--- src/rtl/resample_interp.sv ---
// resample_interp
// ---------------
// Symbol-rate I/Q resampler for the symbol-sync path. Every accepted timing
// strobe (in_valid && mk) produces one I/Q symbol: either the sample present
// at the strobe (mode 0, legacy sample-hold) or a linear interpolation
// between the previous and the current sample at fractional position mu
// (mode 1). Results pass through a four-stage pipeline and are buffered in a
// show-ahead FIFO that feeds the phase-recovery stage over valid/ready.
//
// Ports
//   clk, rst      rising-edge clock, asynchronous active-high reset
//   flush         synchronous clear of history, pipeline, FIFO, overflow, sym_cnt
//   in_valid      input sample qualifier
//   in_i, in_q    signed I/Q samples (DW bits)
//   mk            symbol strobe, honoured only together with in_valid
//   mu            unsigned fractional interval, captured with the strobe
//   mode          0 = hold, 1 = linear interpolation, captured with the strobe
//   out_ready     downstream accept
//   out_valid     FIFO holds at least one symbol
//   out_i, out_q  FIFO head symbol (zero while the FIFO is empty)
//   fifo_level    number of symbols held
//   overflow      sticky flag: a symbol was dropped because the FIFO was full
//   sym_cnt       symbols written into the FIFO, wraps silently

module resample_interp #(
    parameter int SYM_WIDTH = 1,
    parameter int INT_WIDTH = 1,
    parameter int DEC_WIDTH = 14,
    parameter int MU_WIDTH  = 8,
    parameter int DEPTH     = 8,
    parameter int CNT_WIDTH = 16,
    localparam int DW = SYM_WIDTH + INT_WIDTH + DEC_WIDTH,
    localparam int LW = $clog2(DEPTH) + 1
) (
    input  logic                 clk,
    input  logic                 rst,
    input  logic                 flush,
    input  logic                 in_valid,
    input  logic [DW-1:0]        in_i,
    input  logic [DW-1:0]        in_q,
    input  logic                 mk,
    input  logic [MU_WIDTH-1:0]  mu,
    input  logic                 mode,
    input  logic                 out_ready,
    output logic                 out_valid,
    output logic [DW-1:0]        out_i,
    output logic [DW-1:0]        out_q,
    output logic [LW-1:0]        fifo_level,
    output logic                 overflow,
    output logic [CNT_WIDTH-1:0] sym_cnt
);

    localparam int AW = $clog2(DEPTH);
    // Product width: (DW+1)-bit difference times (MU_WIDTH+1)-bit unsigned mu.
    localparam int PW = DW + MU_WIDTH + 2;
    localparam logic signed [PW-1:0] HALF = PW'(2 ** (MU_WIDTH - 1));

    logic                  strobe;

    // Only the newest sample is kept: the interpolation pair is always
    // (sample before the strobe, sample at the strobe), so x_cur is the
    // complete history the datapath needs.
    logic signed [DW-1:0]  x_cur_i, x_cur_q;

    logic                  s1_valid;
    logic signed [DW-1:0]  s1_a_i, s1_a_q, s1_b_i, s1_b_q;
    logic [MU_WIDTH-1:0]   s1_mu;
    logic                  s1_mode;

    logic                  s2_valid;
    logic signed [DW:0]    s2_d_i, s2_d_q;
    logic signed [DW-1:0]  s2_a_i, s2_a_q, s2_b_i, s2_b_q;
    logic [MU_WIDTH-1:0]   s2_mu;
    logic                  s2_mode;

    logic                  s3_valid;
    logic signed [PW-1:0]  s3_p_i, s3_p_q;
    logic signed [DW-1:0]  s3_a_i, s3_a_q, s3_b_i, s3_b_q;
    logic                  s3_mode;

    logic signed [PW-1:0]  mu_ext, d_ext_i, d_ext_q;
    logic signed [PW-1:0]  rnd_i, rnd_q;
    logic signed [DW-1:0]  y_i, y_q;

    logic signed [DW-1:0]  mem_i [DEPTH];
    logic signed [DW-1:0]  mem_q [DEPTH];
    logic [AW-1:0]         wr_ptr, rd_ptr;
    logic                  full, pop, wr_ok;

    assign strobe = in_valid && mk;

    // History and stage 1: capture the interpolation pair and the strobe
    // controls. The pair uses x_cur before this edge's update.
    always_ff @(posedge clk or posedge rst) begin
        if (rst) begin
            x_cur_i  <= '0;
            x_cur_q  <= '0;
            s1_valid <= 1'b0;
            s1_a_i   <= '0;
            s1_a_q   <= '0;
            s1_b_i   <= '0;
            s1_b_q   <= '0;
            s1_mu    <= '0;
            s1_mode  <= 1'b0;
        end else if (flush) begin
            x_cur_i  <= '0;
            x_cur_q  <= '0;
            s1_valid <= 1'b0;
        end else begin
            s1_valid <= strobe;
            if (in_valid) begin
                x_cur_i <= in_i;
                x_cur_q <= in_q;
            end
            if (strobe) begin
                s1_a_i  <= x_cur_i;
                s1_a_q  <= x_cur_q;
                s1_b_i  <= in_i;
                s1_b_q  <= in_q;
                s1_mu   <= mu;
                s1_mode <= mode;
            end
        end
    end

    // Stage 2: difference one bit wider than the samples so full-scale
    // swings cannot wrap.
    always_ff @(posedge clk or posedge rst) begin
        if (rst) begin
            s2_valid <= 1'b0;
            s2_d_i   <= '0;
            s2_d_q   <= '0;
            s2_a_i   <= '0;
            s2_a_q   <= '0;
            s2_b_i   <= '0;
            s2_b_q   <= '0;
            s2_mu    <= '0;
            s2_mode  <= 1'b0;
        end else if (flush) begin
            s2_valid <= 1'b0;
        end else begin
            s2_valid <= s1_valid;
            s2_d_i   <= (DW+1)'(s1_b_i) - (DW+1)'(s1_a_i);
            s2_d_q   <= (DW+1)'(s1_b_q) - (DW+1)'(s1_a_q);
            s2_a_i   <= s1_a_i;
            s2_a_q   <= s1_a_q;
            s2_b_i   <= s1_b_i;
            s2_b_q   <= s1_b_q;
            s2_mu    <= s2_mu == s1_mu ? s2_mu : s1_mu;
            s2_mode  <= s1_mode;
        end
    end

    // mu is unsigned, so it is zero-extended before the signed multiply.
    always_comb begin
        mu_ext  = PW'(s2_mu);
        d_ext_i = PW'(s2_d_i);
        d_ext_q = PW'(s2_d_q);
    end

    // Stage 3: full-precision product d * mu.
    always_ff @(posedge clk or posedge rst) begin
        if (rst) begin
            s3_valid <= 1'b0;
            s3_p_i   <= '0;
            s3_p_q   <= '0;
            s3_a_i   <= '0;
            s3_a_q   <= '0;
            s3_b_i   <= '0;
            s3_b_q   <= '0;
            s3_mode  <= 1'b0;
        end else if (flush) begin
            s3_valid <= 1'b0;
        end else begin
            s3_valid <= s2_valid;
            s3_p_i   <= d_ext_i * mu_ext;
            s3_p_q   <= d_ext_q * mu_ext;
            s3_a_i   <= s2_a_i;
            s3_a_q   <= s2_a_q;
            s3_b_i   <= s2_b_i;
            s3_b_q   <= s2_b_q;
            s3_mode  <= s2_mode;
        end
    end

    // Stage 4 result: round half up by adding half an LSB before the
    // arithmetic shift. The interpolant lies between a and b, so the
    // truncation to DW bits never loses information.
    always_comb begin
        rnd_i = (s3_p_i + HALF) >>> MU_WIDTH;
        rnd_q = (s3_p_q + HALF) >>> MU_WIDTH;
        y_i   = s3_mode ? DW'(rnd_i + PW'(s3_a_i)) : s3_b_i;
        y_q   = s3_mode ? DW'(rnd_q + PW'(s3_a_q)) : s3_b_q;
    end

    // A write into a full FIFO still succeeds when the head is popped on the
    // same edge; the slot being overwritten is the one leaving.
    assign full      = fifo_level == LW'(DEPTH);
    assign out_valid = fifo_level != '0;
    assign pop       = out_valid && out_ready;
    assign wr_ok     = s3_valid && (!full || pop);
    assign out_i     = out_valid ? mem_i[rd_ptr] : '0;
    assign out_q     = out_valid ? mem_q[rd_ptr] : '0;

    // Storage needs no reset: the read side is masked while empty.
    always_ff @(posedge clk) begin
        if (wr_ok) begin
            mem_i[wr_ptr] <= y_i;
            mem_q[wr_ptr] <= y_q;
        end
    end

    // FIFO pointers, occupancy, sticky overflow and the written-symbol count.
    always_ff @(posedge clk or posedge rst) begin
        if (rst) begin
            wr_ptr     <= '0;
            rd_ptr     <= '0;
            fifo_level <= '0;
            overflow   <= 1'b0;
            sym_cnt    <= '0;
        end else if (flush) begin
            wr_ptr     <= '0;
            rd_ptr     <= '0;
            fifo_level <= '0;
            overflow   <= 1'b0;
            sym_cnt    <= '0;
        end else begin
            if (wr_ok) begin
                wr_ptr  <= wr_ptr + AW'(1);
                sym_cnt <= sym_cnt + CNT_WIDTH'(1);
            end
            if (pop) begin
                rd_ptr <= rd_ptr + AW'(1);
            end
            case ({wr_ok, pop})
                2'b10:   fifo_level <= fifo_level + LW'(1);
                2'b01:   fifo_level <= fifo_level - LW'(1);
                default: fifo_level <= fifo_level;
            endcase
            if (s3_valid && !wr_ok) begin
                overflow <= 1'b1;
            end
        end
    end

endmodule

--- config.mk ---
export PLATFORM = asap7
export DESIGN_NAME = resample_interp
export DESIGN_NICKNAME = d
export VERILOG_FILES = /design/src/rtl/resample_interp.sv
export SDC_FILE = /design/constraint.sdc
export NUM_CORES = 2
export LEC_CHECK = 0
export BUFFER_PORTS_ARGS = -buffer_cell BUFx2_ASAP7_75t_R
export CORE_UTILIZATION = 30
export CORNER = TC
export DETAILED_ROUTE_END_ITERATION = 8
export SETUP_SLACK_MARGIN = 5.0
export SLEW_MARGIN = 40
export SYNTH_ARGS = -nofsm -noshare
export SYNTH_HDL_FRONTEND = slang
export SYNTH_SLANG_ARGS = --single-unit
--- constraint.sdc ---
# times in ps, capacitances in fF
create_clock -name clk -period 1165 [get_ports clk]
set_input_delay 0 -clock clk [delete_from_list [all_inputs] [get_ports clk]]
set_output_delay 0 -clock clk [all_outputs]
set_load 10 [all_outputs]
# After elaboration in Yosys (flattened, before gate mapping)
# Memory sizes are Yosys's and may differ from the RTL's.
# Index checks and enable logic that the tools add are counted.
dict set report classes {
  n_mul 2
  bitwise 2
  reduce_logical 15
  muxes 23
  add_sub_neg 11
  eq_ne 4
}
# op count
set ops {}
lappend ops {{16-bit two-way mux} 10}
lappend ops {{24-bit by 9-bit adder with 24-bit output (second input constant)} 2}
lappend ops {{17-bit by 9-bit multiplier with 24-bit output} 2}
lappend ops {{16-bit by 16-bit subtractor with 17-bit output} 2}
lappend ops {{16-bit adder} 2}
lappend ops {{16-bit by 1-bit adder with 16-bit output (second input constant)} 1}
lappend ops {{3-bit two-way mux} 4}
lappend ops {{8-bit == test} 1}
lappend ops {{4-bit case mux with 2 select lines} 1}
lappend ops {{2-bit nonzero test} 4}
lappend ops {{1-bit two-way mux} 7}
lappend ops {{3-bit by 1-bit adder with 3-bit output (second input constant)} 2}
lappend ops {{4-bit by 1-bit adder with 4-bit output (second input constant)} 1}
lappend ops {{4-bit == test (second input constant)} 1}
lappend ops {{1-bit logical AND} 4}
lappend ops {{4-bit two-way mux} 1}
lappend ops {{2-bit AND reduction} 2}
lappend ops {{4-bit nonzero test} 1}
lappend ops {{4-bit by 1-bit subtractor with 4-bit output (second input constant)} 1}
lappend ops {{3-bit nonzero test} 1}
lappend ops {{2-bit by 1-bit == test with 1-bit output (second input constant)} 1}
lappend ops {{2-bit == test (second input constant)} 1}
lappend ops {{1-bit logical NOT} 2}
lappend ops {{1-bit inverter} 2}
lappend ops {{1-bit logical OR} 1}
dict set report word_totals {
  regBits 355
  out_inout_bits 54
  n_memories 2
  ramBits 256
}
# name depth word_bits rd rd_clocked_by_memory_dff wr line
set mem_list {}
lappend mem_list {mem_i 8 16 1 0 1 85} ;# logic signed [DW-1:0] mem_i [DEPTH];
lappend mem_list {mem_q 8 16 1 0 1 86} ;# logic signed [DW-1:0] mem_q [DEPTH];

# Depth between registers and ports, before layout
dict set report depth {
  depth_word 8
  ltp_mapped 21
  mapped_depth_nobuf 21
}

# Worst setup path after synthesis
# OpenSTA, ideal clock, no wires.
dict set report synth_timing {
  path_kind {register to register}
  start {register s2_mu[3]}
  end {register s3_p_i[22]}
  required_ps 1136.4
  synth_period_minus_slack_ps 788.8
  path_stages_with_launch 22
  path_buffers 3
  path_slack_ps 376.2
  arrival_time_ps 760.2
  path_cell_list {DFFASRHQNx1 > BUFx2 > BUFx2 > BUFx2 > NOR2x1 > FAx1 > INVx1 > FAx1 > INVx1 > FAx1 > INVx1 > FAx1 > OR2x2 > MAJx2 > MAJx2 > MAJx2 > MAJx2 > MAJx2 > MAJx2 > MAJx2 > AND4x1 > AOI211x1}
}
dict set report synth_via {
  elab_chain_cells 1
}
# item line
set synth_rtl {}
lappend synth_rtl {{start, declared} 73} ;# logic [MU_WIDTH-1:0] s2_mu;
lappend synth_rtl {{start signal, assigned} 149} ;# s2_mu <= s2_mu == s1_mu ? s2_mu : s1_mu;
lappend synth_rtl {{17-bit by 9-bit multiplier with 24-bit output} 176} ;# s3_p_i <= d_ext_i * mu_ext;
lappend synth_rtl {{end signal, assigned} 176}
lappend synth_rtl {{end, declared} 77} ;# logic signed [PW-1:0] s3_p_i, s3_p_q;
# No other way between the ends.
# A chain may end at the register's enable or synchronous reset.

# Worst setup path in the final report
dict set report layout_timing {
  start {register s2_mu[4]}
  end {register s3_p_i[23]}
}
# The elaborated chain is that of the path after synthesis.

==> results by group <==
Job
  • Max Cap Viol: 0

Timing
  • Slew HR: just under 40%
  • Clk_skew: roughly 13 ps
  • Setup TNS: 0 ps
  • RSZ-0062 raised after global routing: no
  • Final Max Tran Viols: 0
  • Fmax: about 1200 MHz
  • Final setup viols: 0
  • Hold Fails Final Rpt: 0
  • Worst slew pin tran: around 190 ps
  • Crit path time final: between 800 and 900 ps
  • Period utilization: a little over two thirds

Logic synthesis
  • FFs w/ async S/R, synth: a little under three fifths
  • Leading register cell type out of synthesis: DFFASRHQNx1
  • Syn avg cell area: 0.131 µm²
  • Area leader, netlist: DFFASRHQNx1
  • Top cells by area, synth: DFFASRHQNx1 22%, DFFHQNx1 13%, FAx1 7.3%, NAND2x1 7.0%, OA21x2 6.2%
  • Mapped cell area: a little under 600 µm²
  • Synth unique cells: 51
  • Top cell type's share of synthesized area: 22.4%
  • Post-synthesis register bit count: 597
  • Synthesized instance count: approximately 4400
  • Synth warnings: 1
  • Seq/Total Area, Yosys: 35.4%

Die
  • Core Area: 0.00192 mm²
  • Die Height: about 46 µm
  • # IOs: between 100 and 150
  • Die ar.: approximately 0.0021 mm²
  • Rows: between 150 and 200
  • Initial core utilization: a little under a third
  • Die Width: around 46 µm

CTS
  • Skew-Pair Late Insertion Delay: 93 ps
  • CTS Root Buffer Type: BUFx16f
  • CTS max path bufs: 3
  • Num CTS Buffers: 36
  • Number of H-tree levels: 2
  • CTS Sinks: between 500 and 600
  • Clock Pin Slew Worst Setup and Hold Paths: 16 ps
  • TritonCTS clock tree: built

Layout
  • Fin nets: around 5100
  • Ratio of cells with drive above 1 in the final layout: about a third
  • ANT cells: 0
  • Area growth syn-to-layout: 11.2%

Drt
  • Via/cell ratio: ~7.3
  • Initial DRT Pass Iterations: 4
  • Avg WL per Cell: about 2.4 µm
  • DRC Markers: 0
  • M3 WL post-DR: approximately 6000 µm
  • Iteration-0 DRC Markers: approximately 830
  • Via count: 38700
  • DRT M2 WL: approximately 5600 µm
  • Drt total wl: between 10000 and 15000 µm
  • M4 WL: approximately 1200 µm
  • Routed Antenna Nets: 0

Worst setup path
  • Critical-path top delay cell: DFFASRHQNx1
  • RR Startpoint: s2_mu[4]
  • Slowest Stage Delay on Critical Path: between 100 and 150 ps
  • Crit path max fanout: 30
  • R2R depth: 16
  • CP Cell Sequence: BUFx3 > NOR2x1 > FAx1 > XNOR2x2 > FAx1 > INVx1 > FAx1 > XNOR2x2 > OR3x1 > AO221x1 > OA211x2 > AO221x1 > OA21x2 > MAJx2 > OA211x2 > AO221x1
  • CP Launch Type: flop
  • CP Capture Type: flop
  • CP arrival: 891 ps
  • Req. time, crit path: 1245 ps
  • Critical Path Start: s2_mu[4]
  • Crit path kind: reg -> reg

Min path
  • Min-delay src: flush
  • WHS Path Cells: 5
  • Hold Path Class: in -> reg

Global route
  • Total grt overflow: 0
  • Global-route usage over all layers: 7.30%
  • Pin count of the biggest net entering global routing: about 130
  • First-pass GRT wire length: approximately 20000 µm
  • Number of global-route vias before repair: approximately 35000

Place
  • Buffers added on ports: 100
  • Detail Placement HPWL: ~9000 µm
  • Routability cong.: 0.569

Run status
  • Status: finished, final reports clean
==> flip-flops by register name, indices dropped and copies added (netlist names), 17 cells and up <==
name	flops
s2_d_i	17
s3_p_i	17
s3_p_q	17
mem_q	128
s2_d_q	17
mem_i	128
==> layout make-up <==
cell class,count,area [µm²]
clock buffer,53,18.1
clock inverter,13,2.10
fill,8656,1270
inverter,553,24.4
multi-input combinational,2941,327
sequential,597,204
tap,406,11.8
tie,341,14.9
timing repair buffer,415,39.1
==> timing repair <==
item,4_1_cts,5_1_grt
hold buffers,233,0
endpoints found under the hold margin,243,0
resized for setup,0,0
setup buffers,0,0
==> synthesized netlist by cell type, drive strengths merged, types with 9 or more instances <==
cell and count:
AOI221 11, AND3 103, XOR2 52, OA31 9, INV 553, OR4 24
MAJ 82, AO21 191, NOR2 340, OR2 114, BUF 293, AO22 15
NAND2 461, OR3 124, AOI21 136, OA211 183, XNOR2 192, OA21 350
DFFHQN 256, AO221 12, AND2 222, OR5 21, FA 206, AND4 10
DFFASRHQN 341, OAI21 45
==> worst paths after layout <==
| check | endpoint | slack [ps] |
|---|---|---|
| max in group asynchronous | s3_p_i[7] | 860 |
| min in group asynchronous | s2_b_q[11] | 10 |
| max reg2reg | s3_p_i[23] | 353 |
| max | s3_p_i[23] | 353 |
| min reg2reg | s3_valid | 50 |
| min | sym_cnt[6] | 4 |
==> routing by layer <==
metal	track usage (%)	vias up	share of wire [%]
M1	-	14300	-
M2	19.4	22500	43
M3	13.9	1822	46
M4	1.65	113	9.6
M5	0.732	0	1.2
M6	0	0	0
M7	0	-	0
==> critical path: cells and delay by family, from the launching register on <==
kind            cells  cell delay, ps
fa+ha+maj           4             211
simple gates        2              66
buf+inv             2              93
xor+xnor            2              98
flops               1             108
compound gates      6             211
==> placed cells by master, fill, tap and decap left out, types with 15 or more instances in the layout <==
cell	n
XNOR2x2	191
INVx1	547
AOI21x1	136
OR4x1	23
AO21x1	190
BUFx6f	15
OR3x1	123
XOR2x2	52
NOR2x1	340
AND3x1	101
TIEHIx1	341
OR5x1	21
DFFHQNx1	256
NAND2x1	459
OAI21x1	45
BUFx24	39
BUFx3	36
MAJx2	82
FAx1	206
AND2x2	222
BUFx16f	17
OA21x2	350
DFFASRHQNx1	341
OA211x2	183
OR2x2	113
BUFx2	336
==> per-stage QoR <==
stage	area, µm²	std cells	utilization (%)	hold WS (ps)	setup WS [ps]
4_1_cts	637	5307	33.3	0.879	356
2_1_floorplan	591	4725	-	10.7	218
6_report	641	5319	33.5	3.93	353
5_1_grt	641	5319	33.5	3.68	321
3_3_place_gp	593	4981	31.0	27.3	369
3_5_place_dp	600	5008	31.3	15.4	355
==> cell families (layout without fill, tap and decap cells) <==
kind of cell,Yosys count,in the layout,synth area share (%)
AO/OA/AOI/OAI,977,977,18.6
XOR/XNOR,244,244,6.79
adder cells (fa/ha/maj),288,288,9.16
buffers and inverters,846,1034,7.95
flip-flops,597,597,35.4
other,1,341,0.00759
AND/OR/NAND/NOR,1432,1432,22.1
Power is not shown: default switching activity piles up to over one toggle a cycle in this logic, so the estimate is an artifact.
